Note: the PDK is modified. The flow below ran on ASAP7 with modified .lib files, in which the cells' delays, pin capacitances and power were randomly rescaled. The results are therefore not those of the original ASAP7. The other PDK files (.lef, .gds, wire RC) are unchanged.

`src/rtl/ts4231_config_scheduler_pkg.sv`:
```
// ts4231_pkg: shared definitions for the TS4231 configuration scheduler and
// its neighbours (configurators, tracker arbiter).
//   sched_state_t   - scheduler FSM states
//   CLK_HZ          - system clock frequency (96 MHz)
//   CFG_TICK_CYCLES - configurator bit-sampling period in clk cycles
//   CFG_WORD        - TS4231 configuration word
//   cfg_word_bit()  - MSB-first bit of CFG_WORD for a serializer
package ts4231_pkg;

  typedef enum logic [2:0] {
    IDLE,
    SELECT,
    CLEAR,
    PULSE,
    WAIT,
    NEXT
  } sched_state_t;

  localparam int unsigned CLK_HZ          = 96000000;
  localparam int unsigned CFG_TICK_CYCLES = 96;
  localparam logic [15:0] CFG_WORD        = 16'h7256;

  // Bit 'pos' of the configuration word, counting from the MSB (pos 0).
  function automatic logic cfg_word_bit(input logic [3:0] pos);
    return CFG_WORD[4'd15 - pos];
  endfunction

endpackage

```
`src/rtl/ts4231_config_scheduler_rr_pick.sv`:
```
// rr_pick: combinational round-robin picker.
//   mask  - request bits
//   ptr   - search start position (highest priority)
//   grant - one-hot of the lowest set mask bit at or above ptr, wrapping
//   idx   - binary index of grant
//   valid - mask had at least one bit set
module rr_pick #(
  parameter int unsigned N = 4
) (
  input  logic [N-1:0]         mask,
  input  logic [$clog2(N)-1:0] ptr,
  output logic [N-1:0]         grant,
  output logic [$clog2(N)-1:0] idx,
  output logic                 valid
);

  localparam int unsigned IW = $clog2(N);
  localparam int unsigned SW = IW + 1;
  localparam logic [SW-1:0] NV = SW'(N);

  logic [SW-1:0] sum;
  logic [IW-1:0] cand;

  // Scan positions ptr, ptr+1, ... (mod N); ptr < N and offset < N, so a
  // single conditional subtraction performs the wrap.
  always_comb begin
    grant = '0;
    idx   = '0;
    valid = 1'b0;
    sum   = '0;
    cand  = '0;
    for (int unsigned k = 0; k < N; k++) begin
      sum = {1'b0, ptr} + SW'(k);
      if (sum >= NV) begin
        sum = sum - NV;
      end
      cand = sum[IW-1:0];
      if (!valid && mask[cand]) begin
        valid       = 1'b1;
        idx         = cand;
        grant[cand] = 1'b1;
      end
    end
  end

endmodule

```
`src/rtl/ts4231_config_scheduler.sv`:
```
// ts4231_config_scheduler: configures NUM_SENSORS TS4231 front-ends one at a
// time. The active configurator is cleared for 2 cycles, given a
// PULSE_CYCLES-long reconfigure pulse, then watched for its configured flag
// with a timeout and up to MAX_RETRY further attempts.
//
// Ports:
//   clk, rst          - clock, synchronous active-high reset
//   start             - pulse: mark all sensors pending
//   req               - per-sensor re-configuration request pulses
//   cfg_clear         - clear to each configurator (active sensor only)
//   cfg_reconfigure   - reconfigure level to each configurator
//   cfg_configured    - sticky configured flag from each configurator
//   configured_mask   - sensors successfully configured
//   failed_mask       - sensors that exhausted their retries
//   busy              - state machine not idle
//   active_idx        - sensor currently (or last) serviced
//   done              - one-cycle pulse when the pending set drains
//   e_activity        - (TS4231_SCHED_WATCHDOG_EN only) envelope activity
//                       strobes feeding the per-sensor loss watchdogs
//
// Optional feature macro: TS4231_SCHED_WATCHDOG_EN adds e_activity and
// LOST_CYCLES; a configured sensor silent for LOST_CYCLES is re-queued.
module ts4231_config_scheduler
  import ts4231_pkg::*;
#(
  parameter int unsigned NUM_SENSORS    = 4,
  parameter int unsigned PULSE_CYCLES   = 2 * CFG_TICK_CYCLES,
  parameter int unsigned TIMEOUT_CYCLES = CLK_HZ / 10,
  parameter int unsigned MAX_RETRY      = 3
`ifdef TS4231_SCHED_WATCHDOG_EN
  ,
  parameter int unsigned LOST_CYCLES    = CLK_HZ / 5
`endif
) (
  input  logic                           clk,
  input  logic                           rst,
  input  logic                           start,
  input  logic [NUM_SENSORS-1:0]         req,
  output logic [NUM_SENSORS-1:0]         cfg_clear,
  output logic [NUM_SENSORS-1:0]         cfg_reconfigure,
  input  logic [NUM_SENSORS-1:0]         cfg_configured,
`ifdef TS4231_SCHED_WATCHDOG_EN
  input  logic [NUM_SENSORS-1:0]         e_activity,
`endif
  output logic [NUM_SENSORS-1:0]         configured_mask,
  output logic [NUM_SENSORS-1:0]         failed_mask,
  output logic                           busy,
  output logic [$clog2(NUM_SENSORS)-1:0] active_idx,
  output logic                           done
);

  localparam int unsigned IW = $clog2(NUM_SENSORS);
  localparam int unsigned TW = $clog2(TIMEOUT_CYCLES);
  localparam int unsigned PW = $clog2(PULSE_CYCLES);
  localparam int unsigned RW = (MAX_RETRY > 0) ? $clog2(MAX_RETRY + 1) : 1;

  localparam logic [TW-1:0] TIMER_LAST = TW'(TIMEOUT_CYCLES - 1);
  localparam logic [PW-1:0] PULSE_LAST = PW'(PULSE_CYCLES - 1);
  localparam logic [RW-1:0] RETRY_MAX  = RW'(MAX_RETRY);
  localparam logic [IW-1:0] IDX_LAST   = IW'(NUM_SENSORS - 1);

  sched_state_t           state;
  logic [NUM_SENSORS-1:0] pending;
  logic [TW-1:0]          timer;
  logic [PW-1:0]          pulse_cnt;
  logic [RW-1:0]          retry;
  logic [IW-1:0]          rr_ptr;
  logic                   clear_phase;
  logic                   hold_again;
  logic                   came_from_next;

  logic [NUM_SENSORS-1:0] pick_grant;
  logic [IW-1:0]          pick_idx;
  logic                   pick_any;

  logic [NUM_SENSORS-1:0] active_oh;
  logic [NUM_SENSORS-1:0] pending_set;
  logic [NUM_SENSORS-1:0] retire;
  logic                   serving;
  logic                   success;
  logic                   exhausted;
  logic                   keep;

  rr_pick #(
    .N(NUM_SENSORS)
  ) u_pick (
    .mask  (pending),
    .ptr   (rr_ptr),
    .grant (pick_grant),
    .idx   (pick_idx),
    .valid (pick_any)
  );

  always_comb begin
    active_oh             = '0;
    active_oh[active_idx] = 1'b1;
  end

  assign serving   = (state == CLEAR) || (state == PULSE) || (state == WAIT);
  assign success   = (state == WAIT) && cfg_configured[active_idx];
  assign exhausted = (state == WAIT) && !cfg_configured[active_idx] &&
                     (timer == TIMER_LAST) && (retry >= RETRY_MAX);

  // The active sensor's pending bit stays set for the whole service, so a
  // request for it would otherwise be absorbed and then wiped at retire.
  // hold_again remembers such a request; keep suppresses the retire.
  assign keep   = hold_again | req[active_idx] | start;
  assign retire = ((success || exhausted) && !keep) ? active_oh : '0;

`ifdef TS4231_SCHED_WATCHDOG_EN
  localparam int unsigned LW = $clog2(LOST_CYCLES);
  localparam logic [LW-1:0] LOST_LAST = LW'(LOST_CYCLES - 1);

  logic [LW-1:0]          wd_cnt [NUM_SENSORS];
  logic [NUM_SENSORS-1:0] lost;
  logic [NUM_SENSORS-1:0] wd_hold;

  always_comb begin
    wd_hold = '0;
    lost    = '0;
    for (int unsigned i = 0; i < NUM_SENSORS; i++) begin
      wd_hold[i] = e_activity[i] || failed_mask[i] ||
                   (serving && (active_idx == IW'(i)));
      lost[i]    = !wd_hold[i] && (wd_cnt[i] == LOST_LAST) && configured_mask[i];
    end
  end

  // Counters saturate at LOST_LAST for sensors that are not configured, and
  // restart after raising a loss so a still-silent sensor is re-queued again.
  always_ff @(posedge clk) begin
    if (rst) begin
      for (int unsigned i = 0; i < NUM_SENSORS; i++) begin
        wd_cnt[i] <= '0;
      end
    end else begin
      for (int unsigned i = 0; i < NUM_SENSORS; i++) begin
        if (wd_hold[i] || lost[i]) begin
          wd_cnt[i] <= '0;
        end else if (wd_cnt[i] != LOST_LAST) begin
          wd_cnt[i] <= wd_cnt[i] + LW'(1);
        end
      end
    end
  end

  assign pending_set = req | {NUM_SENSORS{start}} | lost;
`else
  assign pending_set = req | {NUM_SENSORS{start}};
`endif

  always_ff @(posedge clk) begin
    if (rst) begin
      state           <= IDLE;
      pending         <= '0;
      timer           <= '0;
      pulse_cnt       <= '0;
      retry           <= '0;
      rr_ptr          <= '0;
      clear_phase     <= 1'b0;
      hold_again      <= 1'b0;
      came_from_next  <= 1'b0;
      cfg_clear       <= '0;
      cfg_reconfigure <= '0;
      configured_mask <= '0;
      failed_mask     <= '0;
      busy            <= 1'b0;
      active_idx      <= '0;
      done            <= 1'b0;
    end else begin
      pending        <= (pending | pending_set) & ~retire;
      came_from_next <= (state == NEXT);
      done           <= 1'b0;

      if (serving && (req[active_idx] || start)) begin
        hold_again <= 1'b1;
      end

      unique case (state)
        IDLE: begin
          if (pending != '0) begin
            state <= SELECT;
            busy  <= 1'b1;
          end else if (came_from_next) begin
            done <= 1'b1;
          end
        end

        SELECT: begin
          if (pick_any) begin
            active_idx      <= pick_idx;
            rr_ptr          <= (pick_idx == IDX_LAST) ? '0 : pick_idx + IW'(1);
            configured_mask <= configured_mask & ~pick_grant;
            failed_mask     <= failed_mask & ~pick_grant;
            cfg_clear       <= pick_grant;
            clear_phase     <= 1'b0;
            hold_again      <= req[pick_idx] | start;
            state           <= CLEAR;
          end else begin
            state <= IDLE;
            busy  <= 1'b0;
          end
        end

        CLEAR: begin
          if (clear_phase) begin
            cfg_clear       <= '0;
            cfg_reconfigure <= active_oh;
            pulse_cnt       <= '0;
            state           <= PULSE;
          end else begin
            clear_phase <= 1'b1;
          end
        end

        PULSE: begin
          if (pulse_cnt == PULSE_LAST) begin
            cfg_reconfigure <= '0;
            timer           <= '0;
            state           <= WAIT;
          end else begin
            pulse_cnt <= pulse_cnt + PW'(1);
          end
        end

        WAIT: begin
          if (success) begin
            configured_mask <= configured_mask | active_oh;
            state           <= NEXT;
          end else if (timer == TIMER_LAST) begin
            if (retry < RETRY_MAX) begin
              retry       <= retry + RW'(1);
              cfg_clear   <= active_oh;
              clear_phase <= 1'b0;
              state       <= CLEAR;
            end else begin
              failed_mask <= failed_mask | active_oh;
              state       <= NEXT;
            end
          end else begin
            timer <= timer + TW'(1);
          end
        end

        NEXT: begin
          retry      <= '0;
          hold_again <= 1'b0;
          if (pending != '0) begin
            state <= SELECT;
          end else begin
            state <= IDLE;
            busy  <= 1'b0;
          end
        end

        default: begin
          state <= IDLE;
          busy  <= 1'b0;
        end
      endcase
    end
  end

endmodule

```
`config.mk`:
```
export PLATFORM = asap7
export DESIGN_NAME = ts4231_config_scheduler
export DESIGN_NICKNAME = d
export VERILOG_FILES = /design/src/rtl/ts4231_config_scheduler_pkg.sv /design/src/rtl/ts4231_config_scheduler_rr_pick.sv /design/src/rtl/ts4231_config_scheduler.sv
export SDC_FILE = /design/constraint.sdc
export NUM_CORES = 1
export LEC_CHECK = 0
export BUFFER_PORTS_ARGS = -buffer_cell BUFx2_ASAP7_75t_R
export CORE_MARGIN = 3
export CORE_UTILIZATION = 60
export CORNER = TC
export DETAILED_ROUTE_END_ITERATION = 8
export MAX_ROUTING_LAYER = M5
export PLACE_DENSITY = 0.88
export REMOVE_ABC_BUFFERS = 1
export SYNTH_ARGS = -nofsm -noshare
export SYNTH_HDL_FRONTEND = slang
export SYNTH_SLANG_ARGS = --single-unit
export TC_NLDM_LIB_FILES = /design/modified/asap7sc7p5t_AO_RVT_TT_nldm_211120.lib /design/modified/asap7sc7p5t_INVBUF_RVT_TT_nldm_220122.lib /design/modified/asap7sc7p5t_OA_RVT_TT_nldm_211120.lib /design/modified/asap7sc7p5t_SIMPLE_RVT_TT_nldm_211120.lib /design/modified/asap7sc7p5t_SEQ_RVT_TT_nldm_220123.lib
```
`constraint.sdc`:
```
# times in ps, capacitances in fF
create_clock -name clk -period 550 [get_ports clk]
set_clock_uncertainty 20 [all_clocks]
set_input_delay 27.5 -clock clk [delete_from_list [all_inputs] [get_ports clk]]
set_output_delay 27.5 -clock clk [all_outputs]
set_load 0.5 [all_outputs]
```
`asap7_excerpts/config.mk`:
```
# Some lines of asap7/config.mk
# A value set with ?= is a default, which the design's own settings replace.
export DONT_USE_CELLS          = *x1p*_ASAP7* *xp*_ASAP7*
export DONT_USE_CELLS          += SDF* ICG*
export IO_PLACER_H             ?= M4
export IO_PLACER_V             ?= M5
export MIN_ROUTING_LAYER       ?= M2
export MIN_CLK_ROUTING_LAYER   ?= M4
export MAX_ROUTING_LAYER       ?= M7
```
`asap7_excerpts/tech.lef`:
```
# Some lines of asap7/lef/asap7_tech_1x_201209.lef
LAYER M1
  TYPE ROUTING ;
  DIRECTION VERTICAL ;
  PITCH 0.036 ;
  WIDTH 0.018 ;
END M1
LAYER M2
  TYPE ROUTING ;
  DIRECTION HORIZONTAL ;
  WIDTH 0.018 ;
  PITCH 0.045 0.036 ;
END M2
LAYER M3
  TYPE ROUTING ;
  DIRECTION VERTICAL ;
  PITCH 0.036 ;
  WIDTH 0.018 ;
END M3
LAYER M4
  TYPE ROUTING ;
  DIRECTION HORIZONTAL ;
  PITCH 0.048 ;
  WIDTH 0.024 ;
END M4
LAYER M5
  TYPE ROUTING ;
  DIRECTION VERTICAL ;
  PITCH 0.048 ;
  WIDTH 0.024 ;
END M5
LAYER M6
  TYPE ROUTING ;
  DIRECTION HORIZONTAL ;
  PITCH 0.064 ;
  WIDTH 0.032 ;
END M6
LAYER M7
  TYPE ROUTING ;
  DIRECTION VERTICAL ;
  PITCH 0.064 ;
  WIDTH 0.032 ;
  TYPE ROUTING ;
  DIRECTION VERTICAL ;
END M7
# Some lines of asap7/lef/asap7sc7p5t_28_R_1x_220121a.lef
SITE asap7sc7p5t
  CLASS CORE ;
  SIZE 0.054 BY 0.270 ;
END asap7sc7p5t
```
`asap7_excerpts/setRC.tcl`:
```
# Some lines of asap7/setRC.tcl
# Resistance in kohm and capacitance in fF, per um of wire. Final timing uses extracted values instead.
set_layer_rc -layer M2 -resistance 4.62311E-02 -capacitance 1.84542E-01
set_layer_rc -layer M3 -resistance 3.63251E-02 -capacitance 1.53955E-01
set_layer_rc -layer M4 -resistance 2.03083E-02 -capacitance 1.89434E-01
set_layer_rc -layer M5 -resistance 1.93005E-02 -capacitance 1.71593E-01
set_layer_rc -layer M6 -resistance 1.18619E-02 -capacitance 1.76146E-01
set_layer_rc -layer M7 -resistance 1.25311E-02 -capacitance 1.47030E-01
set_wire_rc -signal -resistance 3.23151E-02 -capacitance 1.73323E-01
set_wire_rc -clock -resistance 5.13971E-02 -capacitance 1.44549E-01
```
`asap7_excerpts/modified/cells.lib`:
```
/* modified .lib (not the original values) */
/* An excerpt, not the whole library; the values are the modified ones that the flow read. Cells:
   for some kinds of gate, the type with the most instances after synthesis of the first run. Some
   cells of the worst setup path after layout of the first run are included. Delay tables are given
   for some arcs of that path, cut to the rows and columns near its slews and loads. Further tables
   are examples, with their first few index points only. All files have the units and conditions of
   the first. Everything else is left out. */
/* /design/modified/asap7sc7p5t_AO_RVT_TT_nldm_211120.lib (modified) */
library (asap7sc7p5t_AO_RVT_TT_nldm_211120) {
  delay_model : table_lookup;
  capacitive_load_unit (1,ff);
  leakage_power_unit : "1pW";
  time_unit : "1ps";
  voltage_unit : "1V";
  input_threshold_pct_fall : 50;
  input_threshold_pct_rise : 50;
  nom_voltage : 0.7;
  output_threshold_pct_fall : 50;
  output_threshold_pct_rise : 50;
  slew_lower_threshold_pct_fall : 10;
  slew_lower_threshold_pct_rise : 10;
  slew_upper_threshold_pct_fall : 90;
  slew_upper_threshold_pct_rise : 90;
  lu_table_template (delay_template_7x7_x1) {
    variable_1 : input_net_transition;
    variable_2 : total_output_net_capacitance;
  }
  cell (AO21x1_ASAP7_75t_R) {
    area : 0.08748;
    leakage_power () {
      value : 200.199;
    }
    pin (Y) {
      direction : output;
      function : "(A1 * A2) + (B)";
      max_capacitance : 46.08;
    }
    pin (A1) {
      direction : input;
      capacitance : 0.656109;
    }
    pin (A2) {
      direction : input;
      capacitance : 0.672624;
    }
    pin (B) {
      direction : input;
      capacitance : 0.67347;
    }
  }
  cell (AOI21x1_ASAP7_75t_R) {
    area : 0.11664;
    pin (Y) {
      direction : output;
      function : "(!A1 * !B) + (!A2 * !B)";
      max_capacitance : 23.04;
      timing () {
        related_pin : "A1";
        timing_sense : negative_unate;
        timing_type : combinational;
        cell_rise (delay_template_7x7_x1) {
          index_1 ("40, 80");
          index_2 ("5.76, 11.52, 23.04");
          values ( \
            "47.2841, 74.7198, 129.281", \
            "58.7747, 87.7846, 142.221" \
          );
        }
      }
    }
    pin (A1) {
      direction : input;
      capacitance : 1.31277;
    }
    pin (A2) {
      direction : input;
      capacitance : 1.13668;
    }
    pin (B) {
      direction : input;
      capacitance : 1.33856;
    }
  }
}
/* /design/modified/asap7sc7p5t_INVBUF_RVT_TT_nldm_220122.lib (modified) */
library (asap7sc7p5t_INVBUF_RVT_TT_nldm_211120) {
  lu_table_template (delay_template_7x7_x1) {
    variable_1 : input_net_transition;
    variable_2 : total_output_net_capacitance;
  }
  power_lut_template (power_template_7x7_x1) {
    variable_1 : input_transition_time;
    variable_2 : total_output_net_capacitance;
  }
  cell (BUFx2_ASAP7_75t_R) {
    area : 0.0729;
    leakage_power () {
      value : 171.897;
    }
    pin (Y) {
      direction : output;
      function : "A";
      max_capacitance : 92.16;
    }
    pin (A) {
      direction : input;
      capacitance : 0.577021;
    }
  }
  cell (BUFx3_ASAP7_75t_R) {
    area : 0.08748;
    pin (Y) {
      direction : output;
      function : "A";
      max_capacitance : 92.16;
      timing () {
        related_pin : "A";
        timing_sense : positive_unate;
        timing_type : combinational;
        cell_rise (delay_template_7x7_x1) {
          index_1 ("40, 80, 160, 320");
          index_2 ("11.52, 23.04, 46.08");
          values ( \
            "30.9756, 42.7956, 66.2009", \
            "36.5463, 48.3883, 71.8474", \
            "44.1108, 55.9121, 79.454", \
            "54.0876, 65.8084, 89.2122" \
          );
        }
      }
    }
    pin (A) {
      direction : input;
      capacitance : 0.679957;
    }
  }
  cell (INVx1_ASAP7_75t_R) {
    area : 0.04374;
    leakage_power () {
      value : 94.1322;
    }
    pin (Y) {
      direction : output;
      function : "!A";
      max_capacitance : 46.08;
      timing () {
        related_pin : "A";
        timing_sense : negative_unate;
        timing_type : combinational;
        cell_rise (delay_template_7x7_x1) {
          index_1 ("5, 10, 20");
          index_2 ("0.72, 1.44, 2.88");
          values ( \
            "6.35458, 9.05395, 14.3295", \
            "8.00341, 10.6866, 15.9279", \
            "10.6657, 14.0471, 19.4714" \
          );
        }
      }
      internal_power () {
        related_pin : "A";
        rise_power (power_template_7x7_x1) {
          index_1 ("5, 10");
          index_2 ("0.72, 1.44");
          values ( \
            "0.159265, 0.163432", \
            "0.15227, 0.156202" \
          );
        }
      }
    }
    pin (A) {
      direction : input;
      capacitance : 0.638526;
    }
  }
}
/* /design/modified/asap7sc7p5t_OA_RVT_TT_nldm_211120.lib (modified) */
library (asap7sc7p5t_OA_RVT_TT_nldm_211120) {
  lu_table_template (delay_template_7x7_x1) {
    variable_1 : input_net_transition;
    variable_2 : total_output_net_capacitance;
  }
  power_lut_template (power_template_7x7_x1) {
    variable_1 : input_transition_time;
    variable_2 : total_output_net_capacitance;
  }
  cell (OA21x2_ASAP7_75t_R) {
    area : 0.10206;
    leakage_power () {
      value : 243.616;
    }
    pin (Y) {
      direction : output;
      function : "(A1 * B) + (A2 * B)";
      max_capacitance : 92.16;
      internal_power () {
        related_pin : "B";
        when : "(!A1 * A2)";
        rise_power (power_template_7x7_x1) {
          index_1 ("5, 10, 20");
          index_2 ("1.44, 2.88");
          values ( \
            "0.262597, 0.275287", \
            "0.256999, 0.269306", \
            "0.250672, 0.25637" \
          );
        }
      }
    }
    pin (A1) {
      direction : input;
      capacitance : 0.726636;
    }
    pin (A2) {
      direction : input;
      capacitance : 0.766207;
    }
    pin (B) {
      direction : input;
      capacitance : 0.750177;
    }
  }
  cell (OAI21x1_ASAP7_75t_R) {
    area : 0.11664;
    pin (Y) {
      direction : output;
      function : "(!A1 * !A2) + (!B)";
      max_capacitance : 46.08;
      timing () {
        related_pin : "A1";
        timing_sense : negative_unate;
        timing_type : combinational;
        cell_fall (delay_template_7x7_x1) {
          index_1 ("40, 80, 160");
          index_2 ("0.72, 1.44");
          values ( \
            "16.3542, 20.2636", \
            "20.4818, 25.678", \
            "25.2532, 32.4621" \
          );
        }
      }
    }
    pin (A1) {
      direction : input;
      capacitance : 1.45724;
    }
    pin (A2) {
      direction : input;
      capacitance : 1.24777;
    }
    pin (B) {
      direction : input;
      capacitance : 1.6384;
    }
  }
}
/* /design/modified/asap7sc7p5t_SIMPLE_RVT_TT_nldm_211120.lib (modified) */
library (asap7sc7p5t_SIMPLE_RVT_TT_nldm_211120) {
  lu_table_template (delay_template_7x7_x1) {
    variable_1 : input_net_transition;
    variable_2 : total_output_net_capacitance;
  }
  cell (AND3x1_ASAP7_75t_R) {
    area : 0.08748;
    leakage_power () {
      value : 111.844;
    }
    pin (Y) {
      direction : output;
      function : "(A * B * C)";
      max_capacitance : 46.08;
      timing () {
        related_pin : "A";
        timing_sense : positive_unate;
        timing_type : combinational;
        cell_rise (delay_template_7x7_x1) {
          index_1 ("5, 10");
          index_2 ("0.72, 1.44");
          values ( \
            "16.2084, 19.0073", \
            "17.1673, 20.0012" \
          );
        }
      }
    }
    pin (A) {
      direction : input;
      capacitance : 0.518984;
    }
    pin (B) {
      direction : input;
      capacitance : 0.486653;
    }
    pin (C) {
      direction : input;
      capacitance : 0.486015;
    }
  }
  cell (NAND2x1_ASAP7_75t_R) {
    area : 0.08748;
    leakage_power () {
      value : 123.168;
    }
    pin (Y) {
      direction : output;
      function : "(!A) + (!B)";
      max_capacitance : 46.08;
      timing () {
        related_pin : "A";
        timing_sense : negative_unate;
        timing_type : combinational;
        cell_rise (delay_template_7x7_x1) {
          index_1 ("5, 10, 20");
          index_2 ("0.72, 1.44, 2.88");
          values ( \
            "12.8676, 16.5432, 23.7123", \
            "14.9947, 18.791, 25.9361", \
            "19.5309, 23.2556, 30.4892" \
          );
        }
      }
    }
    pin (A) {
      direction : input;
      capacitance : 1.00008;
    }
    pin (B) {
      direction : input;
      capacitance : 1.00023;
    }
  }
  cell (NOR2x1_ASAP7_75t_R) {
    area : 0.08748;
    leakage_power () {
      value : 200.233;
    }
    pin (Y) {
      direction : output;
      function : "(!A * !B)";
      max_capacitance : 46.08;
      timing () {
        related_pin : "A";
        timing_sense : negative_unate;
        timing_type : combinational;
        cell_rise (delay_template_7x7_x1) {
          index_1 ("5, 10, 20");
          index_2 ("0.72, 1.44");
          values ( \
            "10.3507, 13.4797", \
            "12.0276, 15.1813", \
            "14.69, 18.1993" \
          );
        }
      }
    }
    pin (A) {
      direction : input;
      capacitance : 1.06144;
    }
    pin (B) {
      direction : input;
      capacitance : 1.07821;
    }
  }
  cell (OR3x1_ASAP7_75t_R) {
    area : 0.08748;
    leakage_power () {
      value : 150.155;
    }
    pin (Y) {
      direction : output;
      function : "(A) + (B) + (C)";
      max_capacitance : 46.08;
    }
    pin (A) {
      direction : input;
      capacitance : 0.680235;
    }
    pin (B) {
      direction : input;
      capacitance : 0.636021;
    }
    pin (C) {
      direction : input;
      capacitance : 0.63635;
    }
  }
  cell (OR4x1_ASAP7_75t_R) {
    area : 0.10206;
    pin (Y) {
      direction : output;
      function : "(A) + (B) + (C) + (D)";
      max_capacitance : 46.08;
      timing () {
        related_pin : "B";
        timing_sense : positive_unate;
        timing_type : combinational;
        cell_fall (delay_template_7x7_x1) {
          index_1 ("40, 80, 160");
          index_2 ("1.44, 2.88, 5.76, 11.52");
          values ( \
            "55.015, 62.9105, 76.0398, 99.4401", \
            "63.8574, 71.9826, 85.4797, 109.124", \
            "77.4491, 85.9001, 99.5612, 123.523" \
          );
        }
      }
    }
    pin (A) {
      direction : input;
      capacitance : 0.685601;
    }
    pin (B) {
      direction : input;
      capacitance : 0.634633;
    }
    pin (C) {
      direction : input;
      capacitance : 0.629944;
    }
    pin (D) {
      direction : input;
      capacitance : 0.652317;
    }
  }
  cell (XNOR2x2_ASAP7_75t_R) {
    area : 0.16038;
    leakage_power () {
      value : 439.959;
    }
    pin (Y) {
      direction : output;
      function : "(A * B) + (!A * !B)";
      max_capacitance : 92.16;
      timing () {
        related_pin : "A";
        timing_sense : positive_unate;
        timing_type : combinational;
        when : "B";
        cell_rise (delay_template_7x7_x1) {
          index_1 ("5, 10");
          index_2 ("1.44, 2.88, 5.76");
          values ( \
            "26.5895, 31.0768, 38.7831", \
            "27.9914, 32.4782, 40.1859" \
          );
        }
      }
    }
    pin (A) {
      direction : input;
      capacitance : 1.23527;
    }
    pin (B) {
      direction : input;
      capacitance : 1.19424;
    }
  }
}
/* /design/modified/asap7sc7p5t_SEQ_RVT_TT_nldm_220123.lib (modified) */
library (asap7sc7p5t_SEQ_RVT_TT_nldm_220123) {
  lu_table_template (delay_template_7x7) {
    variable_1 : input_net_transition;
    variable_2 : total_output_net_capacitance;
  }
  power_lut_template (passive_power_template_7x1) {
    variable_1 : input_transition_time;
  }
  cell (DFFHQNx1_ASAP7_75t_R) {
    area : 0.2916;
    leakage_power () {
      value : 305.55;
    }
    pin (QN) {
      direction : output;
      function : "IQN";
      max_capacitance : 46.08;
      timing () {
        related_pin : "CLK";
        timing_sense : non_unate;
        timing_type : rising_edge;
        cell_fall (delay_template_7x7) {
          index_1 ("20, 40");
          index_2 ("1.44, 2.88, 5.76, 11.52");
          values ( \
            "53.4138, 61.3961, 73.3287, 93.1371", \
            "58.8181, 66.7988, 78.7334, 98.5565" \
          );
        }
      }
    }
    pin (CLK) {
      direction : input;
      capacitance : 0.588673;
      internal_power () {
        when : "(!D * !QN)";
        fall_power (passive_power_template_7x1) {
          index_1 ("5, 10, 20");
          values ( \
            "0.602529, 0.598925, 0.592731" \
          );
        }
      }
    }
    pin (D) {
      direction : input;
      capacitance : 0.692939;
    }
    ff (IQN,IQNN) {
      clocked_on : "CLK";
      next_state : "!D";
    }
  }
}
```
Results with the modified .lib:
Yosys cells after proc, flatten, opt, wreduce, memory -nomap -nowiden
Index checks and enable logic that the tools add are counted.
{"block": "word_totals", "memories": 0, "input_bits": 11, "mem_bits_rw": 0, "output_inout_bits": 20, "latchBits": 0, "ff_bits": 66, "rom_bits": 0}
{"block": "classes", "eq_ne": 22, "shifts": 0, "div_mod_pow": 0, "add_sub_neg": 11, "reduce_logical": 43, "magnitude_cmp": 17, "bitwise": 17, "n_mul": 0, "mux": 92}
{"op": "$mux 24", "count": 3}
{"op": "$mux 4", "count": 18}
{"op": "$pmux 24 s2", "count": 1}
{"op": "$or 4x4->4", "count": 7}
{"op": "$mux 1", "count": 27}
{"op": "$mux 2", "count": 13}
{"op": "$add 24x1->24 const B", "count": 1}
{"op": "$eq 24x24->1 const B", "count": 1}
{"op": "$pmux 4 s2", "count": 3}
{"op": "$ne 2x2->1 const B", "count": 10}
{"op": "$lt 2x3->1 const B", "count": 6}
{"op": "$mux 3", "count": 6}
{"op": "$pmux 3 s6", "count": 1}
{"op": "$mux 8", "count": 2}
{"op": "$pmux 8 s2", "count": 1}
{"op": "$reduce_and 4->1", "count": 4}
{"op": "$bmux 1 s2", "count": 7}
{"op": "$logic_and 1x1->1", "count": 14}
{"op": "$and 4x4->4", "count": 3}
{"op": "$pmux 4 s3", "count": 1}
{"op": "$demux 1 s2", "count": 5}
{"op": "$ge 2x1->1 const B", "count": 5}
{"op": "$reduce_and 5->1", "count": 2}
{"op": "$ge 3x3->1 const B", "count": 3}
{"op": "other kinds (32)", "count": 58}

Longest topological paths before layout
Gate-level depths: netlist of the first run.
{"block": "logic_depth", "word_depth": 19, "mapped_depth": 10, "ltp_nobuf": 6}

Cells and area by module
From an unflattened synthesis of the first run, not the netlist that was laid out.
{"block": "unflattened", "hier_cells": 465, "area_unflattened_um2": 56.600}
{"mod": "ts4231_config_scheduler", "area_each_um2": 52.809, "cells_each": 435, "instances": 1}
{"mod": "rr_pick", "area_each_um2": 3.791, "cells_each": 30, "instances": 1}

Worst setup path before layout of the first run
No wires, ideal clock.
{"block": "synth_path", "path_type": "register to register", "start": "register timer[2]", "end": "register timer[20]", "slack_ps": 151.7, "path_buffers": 1, "required_time_ps": 510.5, "synth_period_minus_slack_ps": 398.3, "arrival_time_ps": 358.8, "stages_incl_launch_ff": 8, "path_cell_list": "DFFHQNx1 OR4x1 OR4x1 OR3x1 AO21x1 BUFx3 AOI21x1 OA21x2"}
{"block": "synth_between", "elab_chain_cells": 4, "word_cells_on_any_way": 7, "classes_between": "add/sub: 1; eq/ne: 2; mux: 3; reduce/logical: 1"}
{"item": "start: declaration", "line": "ts4231_config_scheduler.sv:64", "source": "logic [TW-1:0] timer;"}
{"item": "start signal: assignment", "line": "ts4231_config_scheduler.sv:240", "source": "timer <= timer + TW'(1);"}
{"item": "$add 24x1->24", "line": "ts4231_config_scheduler.sv:240"}
{"item": "$mux 24", "line": "ts4231_config_scheduler.sv:229", "source": "end else if (timer == TIMER_LAST) begin"}
{"item": "$mux 24", "line": "ts4231_config_scheduler.sv:226", "source": "if (success) begin"}
{"item": "$pmux 24 s2", "line": "ts4231_config_scheduler.sv:178", "source": "unique case (state)"}
Several ways; a longest one is shown, not always the timed one. The select of a mux whose other input is x is not followed.
A chain may end at the register's enable or synchronous reset.

Final worst setup path of the first run
{"block": "layout_path", "start": "register timer[2]", "end": "register timer[16]"}
The elaborated chain is that of the path after synthesis.

Cells and area after synthesis of the first run, for the excerpt's cell types
{"cell_type": "DFFHQNx1", "count": 66, "total_area_um2": 19.246}
{"cell_type": "INVx1", "count": 62, "total_area_um2": 2.712}
{"cell_type": "OR3x1", "count": 29, "total_area_um2": 2.537}
{"cell_type": "NAND2x1", "count": 28, "total_area_um2": 2.449}
{"cell_type": "AND3x1", "count": 27, "total_area_um2": 2.362}
{"cell_type": "OA21x2", "count": 26, "total_area_um2": 2.654}
{"cell_type": "NOR2x1", "count": 25, "total_area_um2": 2.187}
{"cell_type": "AO21x1", "count": 19, "total_area_um2": 1.662}
{"cell_type": "BUFx2", "count": 19, "total_area_um2": 1.385}
{"cell_type": "OAI21x1", "count": 14, "total_area_um2": 1.633}
{"cell_type": "AOI21x1", "count": 13, "total_area_um2": 1.516}
{"cell_type": "OR4x1", "count": 11, "total_area_um2": 1.123}
{"cell_type": "BUFx3", "count": 4, "total_area_um2": 0.350}
{"cell_type": "XNOR2x2", "count": 3, "total_area_um2": 0.481}
{"cell_type": "other types (18)", "count": 93, "total_area_um2": 11.518}
{"cell_type": "all cells", "count": 439, "total_area_um2": 53.815}

Cell delays on the worst setup path of the routed design of the first run
Loads are pin plus wire capacitance. Wire resistance can move a delay away from a plain table lookup.
{"block": "layout_path_start", "path_type": "register to register", "launch_clock_arrival_ps": 48.4}
{"cell_type": "DFFHQNx1", "arc": "CLK->QN", "edges": "rise->fall", "wire_delay_in_ps": 0.0, "input_transition_ps": 28.3, "fanout": 4, "load_cap_fF": 3.94, "arc_delay_ps": 67.9}
{"cell_type": "OR4x1", "arc": "B->Y", "edges": "fall->fall", "wire_delay_in_ps": 0.2, "input_transition_ps": 41.4, "fanout": 5, "load_cap_fF": 4.58, "arc_delay_ps": 70.7}
{"cell_type": "OR4x1", "arc": "C->Y", "edges": "fall->fall", "wire_delay_in_ps": 0.5, "input_transition_ps": 50.2, "fanout": 2, "load_cap_fF": 2.28, "arc_delay_ps": 62.4}
{"cell_type": "OR3x1", "arc": "A->Y", "edges": "fall->fall", "wire_delay_in_ps": 0.1, "input_transition_ps": 30.7, "fanout": 5, "load_cap_fF": 5.26, "arc_delay_ps": 60.0}
{"cell_type": "AOI21x1", "arc": "A1->Y", "edges": "fall->rise", "wire_delay_in_ps": 0.4, "input_transition_ps": 52.2, "fanout": 9, "load_cap_fF": 7.71, "arc_delay_ps": 59.7}
{"cell_type": "BUFx3", "arc": "A->Y", "edges": "rise->rise", "wire_delay_in_ps": 0.4, "input_transition_ps": 94.7, "fanout": 15, "load_cap_fF": 17.76, "arc_delay_ps": 41.4}
{"cell_type": "OAI21x1", "arc": "A1->Y", "edges": "rise->fall", "wire_delay_in_ps": 6.1, "input_transition_ps": 51.3, "fanout": 1, "load_cap_fF": 0.58, "arc_delay_ps": 16.7}
{"cell_type": "OA211x2", "arc": "B->Y", "edges": "fall->fall", "wire_delay_in_ps": 0.0, "input_transition_ps": 22.9, "fanout": 1, "load_cap_fF": 0.75, "arc_delay_ps": 49.5}
{"block": "layout_capture", "arrival_time_ps": 484.4, "required_time_ps": 575.8, "slack_ps": 91.4}

Results with the modified .lib:
==> results of run 1 <==
## tightest hold or removal path: cells and delay by family
kind	cells	cell delay, ps
compound gates	1	12
buf+inv	2	28
simple gates	1	20
## through the flow
step                util, %  hold slack (ps)
finish                 67.3            0.503
floorplan                 -             4.20
global placement       65.3             39.7
global route           67.3           0.0411
detailed placement     65.3             39.2
CTS                    67.3            0.329
## state kept, by name, summed over array words and instances (netlist names)
signal           count
pending              4
active_idx           2
failed_mask          4
timer               24
clear_phase          1
cfg_reconfigure      4
busy                 1
hold_again           1
cfg_clear            4
configured_mask      4
came_from_next       1
state                3
pulse_cnt            8
rr_ptr               2
done                 1
retry                2
## metal layers
metal / global-route usage [%] / vias up / routed length (um)
M1: - / 1589 / -
M2: 11.8 / 2135 / 411
M3: 10.3 / 251 / 526
M4: 1.26 / 39 / 93
M5: 1.61 / 0 / 33
M6: - / 0 / 0
M7: - / - / 0
## layout make-up
type                       count  area, um^2
tap                           68        1.98
timing repair buffer          40        2.96
fill                         430        28.2
clock buffer                  11       0.860
multi-input combinational    287        30.0
sequential                    66        19.2
clock inverter                 4       0.292
inverter                      62        2.71
## final timing paths
path / startpoint / end / slack [ps] / cells after the start
max: timer[2] / timer[16] / 91 / 7
min: start / pending[0] / 0.5 / 4
max reg2reg: timer[2] / timer[16] / 91 / 7
min reg2reg: came_from_next / done / 34 / 2
## timing repair
item                                   CTS  global route
setup endpoints to repair                0             0
hold buffers                             7             0
endpoints found under the hold margin    4             0
## power breakdown
part,switching [W],leakage [nW],internal [W]
combinational,0.000103,49.3,0.000102
clock,0.0000581,1.64,0.0000423
sequential,0.0000216,19.4,0.000172
## synth_stat cells (5+ instances only)
cell type,number
OR4x1_ASAP7_75t_R,11
BUFx2_ASAP7_75t_R,19
AOI211x1_ASAP7_75t_R,8
AND4x1_ASAP7_75t_R,8
INVx1_ASAP7_75t_R,62
DFFHQNx1_ASAP7_75t_R,66
OR5x1_ASAP7_75t_R,8
OA211x2_ASAP7_75t_R,15
NAND2x1_ASAP7_75t_R,28
OAI21x1_ASAP7_75t_R,14
NOR2x1_ASAP7_75t_R,25
AOI21x1_ASAP7_75t_R,13
AND3x1_ASAP7_75t_R,27
AO21x1_ASAP7_75t_R,19
NOR3x1_ASAP7_75t_R,6
AND2x2_ASAP7_75t_R,20
OR3x1_ASAP7_75t_R,29
OR2x2_ASAP7_75t_R,5
OA21x2_ASAP7_75t_R,26
## kinds of logic after synthesis
logic type	Yosys count	synth area share, %
flip-flops	66	35.8
AND/OR/NAND/NOR	171	29.8
XOR/XNOR	3	0.894
buffers and inverters	86	8.53
AO/OA/AOI/OAI	113	25.0
==> run summary, run 1 <==
The pin slew with the least headroom to its limit is 153 ps. Nature of the critical path startpoint: a flop. The total area inside the core boundary comes to 86.3 um^2. The tools report the H-tree depth as 3. The count of port buffers added during placement is 30, and the antenna diode count is 0. Total power per unit cell area: 8590 nW/um^2.

Summing over every cut layer, the via total after detailed routing is 4014. Synthesized area per cell: 0.123 um^2. The flow ran to the end, and the final reports show no timing, DRC or antenna violations. Data on the critical path arrives at its endpoint at 484 ps. The post-placement setup slack was 100 ps; the worst setup margin was 91.4 ps.

The die outline height works out to 15.5 um. The later pin in the worst-skew pair is clocked with a latency of 50 ps. Counting every instance in the synthesized netlist gives 439. Of the post-synthesis cell area, the dominant cell type holds 35.8%. The first detailed-routing pass took 5 iterations. After detailed routing, the total wire length is 1060 um. The die is 15.5 um wide. The worst pin sits at a relative slew slack of 52.3%.

Counting flops and latches in the post-synthesis netlist gives 66. The number of setup buffers added after CTS is 0. After synthesis the cells add up to 53.8 um^2.

The sum of buffers and inverters on the critical path was 1; the maximum resistive drop on vdd was 3.57 mV. The number of primary I/O pins came out at 31. The number of nets still failing antenna checks after routing was 0. In the routed layout, each cell is associated on average with a via count of 7.46. TritonCTS built the clock tree. Based on the critical path, the design can be clocked at up to 2.18 GHz. The logs give 58.0 um^2 for the post-layout instance area and 32 for the number of distinct library cells after synthesis. By area the synthesized netlist is led by DFFHQNx1_ASAP7_75t_R, INVx1_ASAP7_75t_R, OA21x2_ASAP7_75t_R.

Remaining global-route overflow: 0. The critical path's most frequent cell was OR4x1_ASAP7_75t_R. The worst path uses 83.4% of the clock period. The time the final worst path needs with I/O delays and setup was 459 ps. The share of cells above drive strength 1 came out at 27.2%. The clock transition at the registers of the reported paths is 33 ps, and the clock sink count is 66. Buffers inserted during clock tree synthesis total 9. Class of the tightest hold or removal check: input pin to flop.

Along the worst path, the maximum fanout reaches 15. Entering global routing, the biggest net connects 23 pins. The final routed DRC violation total is 0, and the number of cells upsized or downsized after cts is 0. The worst setup path is of the flop to flop kind. After the last flow step, the layout net total stands at 477. In this run the cell area measured after placement is 56.4 um^2. The largest individual stage delay along the critical path comes from the cell OR4x1_ASAP7_75t_R.

The count of final setup violators was 0; the final routed wire length divided by cell count was 1.98 um. STA puts the critical path data required time at 576 ps. The first global-routing pass estimated 1690 um of wire. The number of max-cap violations was 0. The cell type with the largest total area after synthesis was DFFHQNx1_ASAP7_75t_R. The design draws 0.000499 W. The starting density of the core came out at 62.4%. The share of async-settable or async-resettable flops after synthesis is 0%. The tools report the endpoint class of the critical path as a flop.

Setup repair after global routing left no endpoint under its margin. The delay of the slowest critical-path stage is 71 ps. The number of endpoints with negative hold slack in the final report is 0. Leaving out fill and tap cells, the most frequent cell in the layout is DFFHQNx1_ASAP7_75t_R.

The floorplan step defined a die boundary enclosing 239 um^2. For the number of synthesis warnings, the log shows 1. Traced cell by cell, the critical path runs through OR4x1, OR4x1, OR3x1, AOI21x1, BUFx3, OAI21x1, OA211x2. Number of placement rows: 34. In the synthesized netlist the dominant register cell turns out to be DFFHQNx1_ASAP7_75t_R. The number of max-slew violations in the final report was 0. At the end of routability-driven placement, the weighted congestion stood at 0.644.

The cell family contributing the most delay on the critical path was simple AND/OR/NAND/NOR gates. Compared with the post-synthesis result, the final layout area differs by 7.83%. The clock tree buffer depth came out at 2. Once placement completed, the tool counted placed cells totaling 516. The library cells used most frequently in the layout, excluding fill and tap cells, are DFFHQNx1_ASAP7_75t_R, INVx1_ASAP7_75t_R, BUFx2_ASAP7_75t_R, OR3x1_ASAP7_75t_R, NAND2x1_ASAP7_75t_R. The final total negative setup slack is 0 ps. The leakage power of the design was 70.3 nW. The logs give 3625 for the number of global-route vias before repair and 791 um for the sum of net half-perimeters after detailed placement. The tree is rooted in a BUFx2_ASAP7_75t_R. The number of DRC markers after the initial detailed-route iteration came out at 107.

The final standard cell count with taps included and fillers excluded is 538, and the sequential cell area fraction in the yosys report is 35.8%. The total global-route track usage was 6.71%.
No activity file was read; power rests on OpenSTA's default activity.
==> inputs of run 2 (changes only) <==
CORE_UTILIZATION = 55   (was 60)
PLACE_DENSITY = 0.86   (was 0.88)
clock period = 410 ps   (was 550 ps; I/O delays follow)
Results with the modified .lib:
==> run summary, run 2 (synthesis gave the netlist of run 1 again) <==
The tools report the clock latency on the worst-skew pair as 51 ps (was 50 ps). The logs give 505 (was 477) for the number of nets in the finished design and 0.661 (was 0.644) for the routability-driven placement congestion ratio. The tools report the total global-route track usage as 6.68% (was 6.71%). The class of the tightest hold or removal check was input pin to flop (unchanged). The time the final worst path needs with I/O delays and setup is 398 ps (was 459 ps), and the starting density of the core is 57.9% (was 62.4%). The tools report the number of max-slew violations in the final report as 0 (unchanged). The end point of the critical path was timer[16] (unchanged). The logs give 0 (unchanged) for the number of nets still failing antenna checks after routing and 518 um (was 526 um) for the M3 routed wirelength. The logs give 537 (was 516) for the placed instance count and 4121 (was 4014) for the count of vias placed by the detailed router. The number of primary I/O pins was 31 (unchanged). The pin count of the biggest net entering global routing was 23 (unchanged). The flip-flop count of the largest register after layout came out at 24 (unchanged).

The die outline height works out to 15.9 um (was 15.5 um). The H-tree depth is 3 (unchanged), and the arrival time at the worst endpoint is 425 ps (was 484 ps). The final total negative setup slack was 0 ps (unchanged); the wire length the detailed router placed on M2 was 411 um (unchanged).

The logs give 18.4 ps (was 100 ps) for the post-placement setup slack and 0.000704 W (was 0.000499 W) for the overall power of the completed layout. Worst-path cell with the longest stage delay: OR4x1_ASAP7_75t_R (unchanged). The tools report the number of iterations in the first detailed-routing pass as 4 (was 5). The endpoint class of the critical path is a flop (unchanged). The tools report the number of DRC markers after the initial detailed-route iteration as 89 (was 107).

The worst setup margin is 12.2 ps (was 91.4 ps). The cell family contributing the most delay on the critical path is simple AND/OR/NAND/NOR gates (unchanged). The logs give 5.45 mV (was 3.57 mV) for the maximum resistive drop on vdd and 2 (unchanged) for the clock tree buffer depth.

The tools report the leakage power of the design as 75.6 nW (was 70.3 nW). The tools report the number of max-cap violations as 0 (unchanged). Sum of routed wire length over all layers: 1070 um (was 1060 um).

The final routed wire length divided by cell count is 1.88 um (was 1.98 um), and the final core area utilization is 65.2% (was 67.3%). Setup repair after global routing left no endpoint under its margin. The most common cell after layout, fill and taps aside was DFFHQNx1_ASAP7_75t_R (unchanged). The pin slew with the least headroom to its limit came out at 143 ps (was 153 ps). The critical path's most frequent cell was OR4x1_ASAP7_75t_R (unchanged). The tools report the M4 layer wire length in the routed design as 102 um (was 93 um). The highest fanout seen on the critical path works out to 15 (unchanged). Sequence of cells on the critical path: OR4x1, OR4x1, OR3x1, AOI21x1, BUFx3, OAI21x1, OA211x2 (unchanged).

The remaining global-route overflow came out at 0 (unchanged). Classification of the worst setup path: flop to flop (unchanged). Register containing the most flip-flops in the final layout: timer (unchanged). TritonCTS built the clock tree.

Launch point of the critical path: timer[3] (was timer[2]). The headroom to the max-slew limit came out at 55.4% (was 52.3%). The number of global-route vias before repair came out at 3782 (was 3625). The number of placement rows was 35 (was 34). The tools report the capture point of the worst reg-to-reg path as timer[16] (unchanged). The clock transition at the registers of the reported paths was 31 ps (was 33 ps); the count of final setup violators was 0 (unchanged). The clock sink count was 66 (unchanged); the worst reg2reg path depth was 7 (unchanged). The share of cells above drive strength 1 was 31.3% (was 27.2%); the delay of the slowest critical-path stage was 66 ps (was 71 ps). The standard cell core area is 92.9 um^2 (was 86.3 um^2), and the average via count per standard cell is 7.26 (was 7.46). The die outline width works out to 15.9 um (was 15.5 um). The final routed DRC violation total came out at 0 (unchanged). The flow ran to the end, and the final reports show no timing, DRC or antenna violations. Worst flop-to-flop path startpoint: timer[3] (was timer[2]). For the sum of net half-perimeters after detailed placement, the log shows 803 um (was 791 um).

The antenna diode count was 0 (unchanged). Achievable clock frequency: 2.51 GHz (was 2.18 GHz). The total power per unit cell area was 11600 nW/um^2 (was 8590 nW/um^2).

The area growth from synthesis to final layout was 12.5% (was 7.83%); the wire length of the first global-routing pass was 1730 um (was 1690 um). The final standard cell count with taps included and fillers excluded is 568 (was 538). The sum of buffers and inverters on the critical path came out at 1 (unchanged). The number of buffers inserted during clock tree synthesis came out at 9 (unchanged). The count of port buffers added during placement is 30 (unchanged). The share of the clock period used by the worst path after layout is 97.0% (was 83.4%). Number of endpoints with negative hold slack in the final report: 0 (unchanged). The cell at the root of the clock tree was BUFx2_ASAP7_75t_R (unchanged). The tools report the nature of the critical path startpoint as a flop (unchanged). The total stage count of the critical path works out to 7 (unchanged). Most used cells in the layout excluding fill and tap cells: DFFHQNx1_ASAP7_75t_R, INVx1_ASAP7_75t_R, BUFx2_ASAP7_75t_R, OR3x1_ASAP7_75t_R, NAND2x1_ASAP7_75t_R (unchanged). Registers with the most flip-flops: timer (24), pulse_cnt (8) (unchanged).

The critical path required time was 437 ps (was 576 ps); the die area was 253 um^2 (was 239 um^2). Post-CTS setup buffer count: 0 (unchanged). The worst reg-to-reg setup slack is 12 ps (was 91 ps).
[run 2: changes by cell type in the layout (fill, tap and decap cells not counted), sizes merged]
cell  previous run  this run
BUF             51        80
INV             66        65
[run 2: worst min-delay path by stage]
stage          slack [ps]  cells after the start      startpoint      endpoint
5_1_grt                 3                      5           start    pending[3]
3_5_place_dp           40                      2  came_from_next          done
3_3_place_gp           39                      3          req[1]    pending[1]
4_1_cts                 2                      5           start    pending[3]
6_report                3                      5           start    pending[3]
2_1_floorplan          -3                      1             rst  pulse_cnt[1]
[run 2: report_power, final]
group,internal [W],switching [W]
Sequential,0.000230,0.0000209
Combinational,0.000162,0.000149
Clock,0.0000639,0.0000777
[run 2: through the flow]
step	hold WS (ps)	area (um^2)
2_1_floorplan	-2.80	51.9
3_3_place_gp	38.6	58.1
3_5_place_dp	39.6	58.1
4_1_cts	1.76	60.5
5_1_grt	2.60	60.5
6_report	3.02	60.5
[run 2: what timing repair did]
action | CTS | global route
resized for setup | 0 | 0
endpoints found under the hold margin | 12 | 0
hold buffers | 16 | 0
endpoints found under the setup margin | 0 | 1
[run 2: final cells by class]
class                           instances  area [um^2]
Fill cell                             469         32.4
Multi-Input combinational cell        287         30.0
Sequential cell                        66         19.2
Timing Repair Buffer                   68         5.34
Inverter                               62         2.71
Tap cell                               70         2.04
Clock buffer                           12        0.962
Clock inverter                          3        0.248
[run 2: layer usage]
layer	vias to the layer above	part of all wire (%)	GRT usage, %
M7	-	0	-
M6	0	0	-
M5	0	3.3	1.47
M4	43	9.6	1.37
M3	249	49	10.4
M2	2184	39	11.5
M1	1645	-	-
[run 2: worst min-delay path, cell delays in order]
cell and delay [ps]:
BUFx2_ASAP7_75t_R 16, NOR2x1_ASAP7_75t_R 11, BUFx2_ASAP7_75t_R 14, AOI221x1_ASAP7_75t_R 14, BUFx2_ASAP7_75t_R 16
==> inputs of run 3 (changes only) <==
CTS_BUF_LIST = BUFx4_ASAP7_75t_R BUFx8_ASAP7_75t_R BUFx16f_ASAP7_75t_R   (was default)
Results with the modified .lib:
==> run summary, run 3 (synthesis gave the netlist of run 1 again) <==
The sum of routed wire length over all layers is 1070 um (about the same). The run gives 2 (unchanged) as the clock tree buffer depth. The classification of the worst setup path is flop to flop (unchanged). The tools report the endpoint class of the critical path as a flop (unchanged).

The standard cell core area was 92.9 um^2 (unchanged). The remaining global-route overflow was 0 (unchanged). Setup repair after global routing left no endpoint under its margin.

The die outline height is 15.9 um (unchanged). The total global-route track usage came out at 6.69% (was 6.68%). The register containing the most flip-flops in the final layout is timer (unchanged).

The worst-case hold slack is 8.94 ps (was 3.02 ps). Total power per unit cell area: 12100 nW/um^2 (was 11600 nW/um^2). The clock sink count is 66 (unchanged), and the number of DRC markers after the initial detailed-route iteration is 91 (was 89). The sum of net half-perimeters after detailed placement was 803 um (unchanged); the antenna diode count was 0 (unchanged). Share of the clock period used by the worst path after layout: 97.2% (was 97.0%). The logs give 2.51 GHz (about the same) for the achievable clock frequency and 0 (unchanged) for the number of max-cap violations. The share of cells above drive strength 1 came out at 30.9% (was 31.3%). The count of vias placed by the detailed router is 4144 (was 4121). The final routed wire length divided by cell count was 1.89 um (was 1.88 um); the post-CTS setup buffer count was 0 (unchanged). The tools report the number of endpoints with negative hold slack in the final report as 0 (unchanged).

The highest fanout seen on the critical path works out to 15 (unchanged). The count of final setup violators was 0 (unchanged); the arrival time at the worst endpoint was 421 ps (was 425 ps). The tools report the wire length of the first global-routing pass as 1730 um (about the same).

Average via count per standard cell: 7.33 (was 7.26). Pin count of the biggest net entering global routing: 23 (unchanged). Number of placement rows: 35 (unchanged). The flow ran to the end, and the final reports show no timing, DRC or antenna violations. Leakage power of the design: 75.9 nW (was 75.6 nW). The clock transition at the registers of the reported paths is 20 ps (was 31 ps). The cell at the root of the clock tree is BUFx4_ASAP7_75t_R (was BUFx2_ASAP7_75t_R). For the number of buffers inserted during clock tree synthesis, the log shows 9 (unchanged). The time the final worst path needs with I/O delays and setup was 398 ps (about the same); the clock latency on the worst-skew pair was 49 ps (was 51 ps). The number of primary I/O pins is 31 (unchanged), and the flip-flop count of the largest register after layout is 24 (unchanged). For the final routed DRC violation total, the log shows 0 (unchanged). The die area came out at 253 um^2 (unchanged). The number of max-slew violations in the final report was 0 (unchanged); the starting density of the core was 57.9% (unchanged). The class of the tightest hold or removal check was input pin to flop (unchanged). The number of global-route vias before repair was 3764 (was 3782). The nature of the critical path startpoint is a flop (unchanged).

For the routability-driven placement congestion ratio, the log shows 0.661 (unchanged). The number of nets in the finished design is 502 (was 505). TritonCTS built the clock tree.

Most common cell after layout, fill and taps aside: DFFHQNx1_ASAP7_75t_R (unchanged). The H-tree depth is 3 (unchanged), and the die outline width is 15.9 um (unchanged). The logs give 6.35 mV (was 5.45 mV) for the maximum resistive drop on vdd and 4 (unchanged) for the number of iterations in the first detailed-routing pass.

Most used cells in the layout excluding fill and tap cells: DFFHQNx1_ASAP7_75t_R, INVx1_ASAP7_75t_R, BUFx2_ASAP7_75t_R, OR3x1_ASAP7_75t_R, NAND2x1_ASAP7_75t_R (unchanged). The number of nets still failing antenna checks after routing was 0 (unchanged). The logs give 432 ps (was 437 ps) for the critical path required time and 55.9% (was 55.4%) for the headroom to the max-slew limit. Registers with the most flip-flops: timer (24), pulse_cnt (8) (unchanged). The count of port buffers added during placement is 30 (unchanged). The pin slew with the least headroom to its limit works out to 141 ps (was 143 ps). The overall power of the completed layout is 0.000735 W (was 0.000704 W). The area growth from synthesis to final layout was 12.5% (about the same).
[run 3: changes by cell type in the layout (fill, tap and decap cells not counted)]
cell | before | now
BUFx2_ASAP7_75t_R | 55 | 43
BUFx4_ASAP7_75t_R | 3 | 12
[run 3: layer usage]
metal	up-vias	global-route usage [%]	part of all wire [%]	wire length, um
M1	1639	-	-	-
M2	2177	11.5	39	414
M3	285	10.4	48	518
M4	43	1.23	9.1	97
M5	0	1.71	3.7	40
M6	0	-	0	0
M7	-	-	0	0
[run 3: through the flow]
| step | worst slack [ps] | instances | util [%] | TNS [ps] | area [um^2] |
|---|---|---|---|---|---|
| 2_1_floorplan | -148 | 415 | - | -2365 | 51.9 |
| 3_3_place_gp | 22.9 | 537 | 62.6 | 0 | 58.1 |
| 3_5_place_dp | 18.4 | 537 | 62.6 | 0 | 58.1 |
| 4_1_cts | 12.3 | 565 | 65.2 | 0 | 60.6 |
| 5_1_grt | 0.467 | 565 | 65.2 | 0 | 60.6 |
| 6_report | 11.6 | 565 | 65.2 | 0 | 60.6 |
[run 3: where the power goes]
| group | internal [W] | total, W | switching (W) |
|---|---|---|---|
| Combinational | 0.000161 | 0.000311 | 0.000150 |
| Sequential | 0.000232 | 0.000253 | 0.0000211 |
| Clock | 0.0000942 | 0.000172 | 0.0000774 |
| Total | 0.000487 | 0.000735 | 0.000248 |
[run 3: worst max-delay path: stages, from the launching register on]
cell and delay [ps]:
DFFHQNx1_ASAP7_75t_R 61, OR4x1_ASAP7_75t_R 69, OR4x1_ASAP7_75t_R 62, OR3x1_ASAP7_75t_R 50, AOI21x1_ASAP7_75t_R 27, BUFx3_ASAP7_75t_R 35, OAI21x1_ASAP7_75t_R 17, OA211x2_ASAP7_75t_R 50
[run 3: timing repair]
action / CTS / global route
hold buffers: 13 / 0
endpoints found under the hold margin: 5 / 0
gates resized for setup: 0 / 0
setup endpoints to repair: 0 / 0
[run 3: area by class of cell]
class	count	area, um^2
Clock inverter	3	0.248
Fill cell	466	32.3
Clock buffer	12	1.22
Multi-Input combinational cell	287	30.0
Sequential cell	66	19.2
Timing Repair Buffer	65	5.12
Tap cell	70	2.04
Inverter	62	2.71
[run 3: final timing paths]
check / depth (start not counted) / from / slack [ps] / end
setup reg to reg: 7 / timer[3] / 12 / timer[14]
hold reg to reg: 2 / came_from_next / 40 / done
hold / removal: 5 / start / 9 / pending[3]
setup / recovery: 7 / timer[3] / 12 / timer[14]
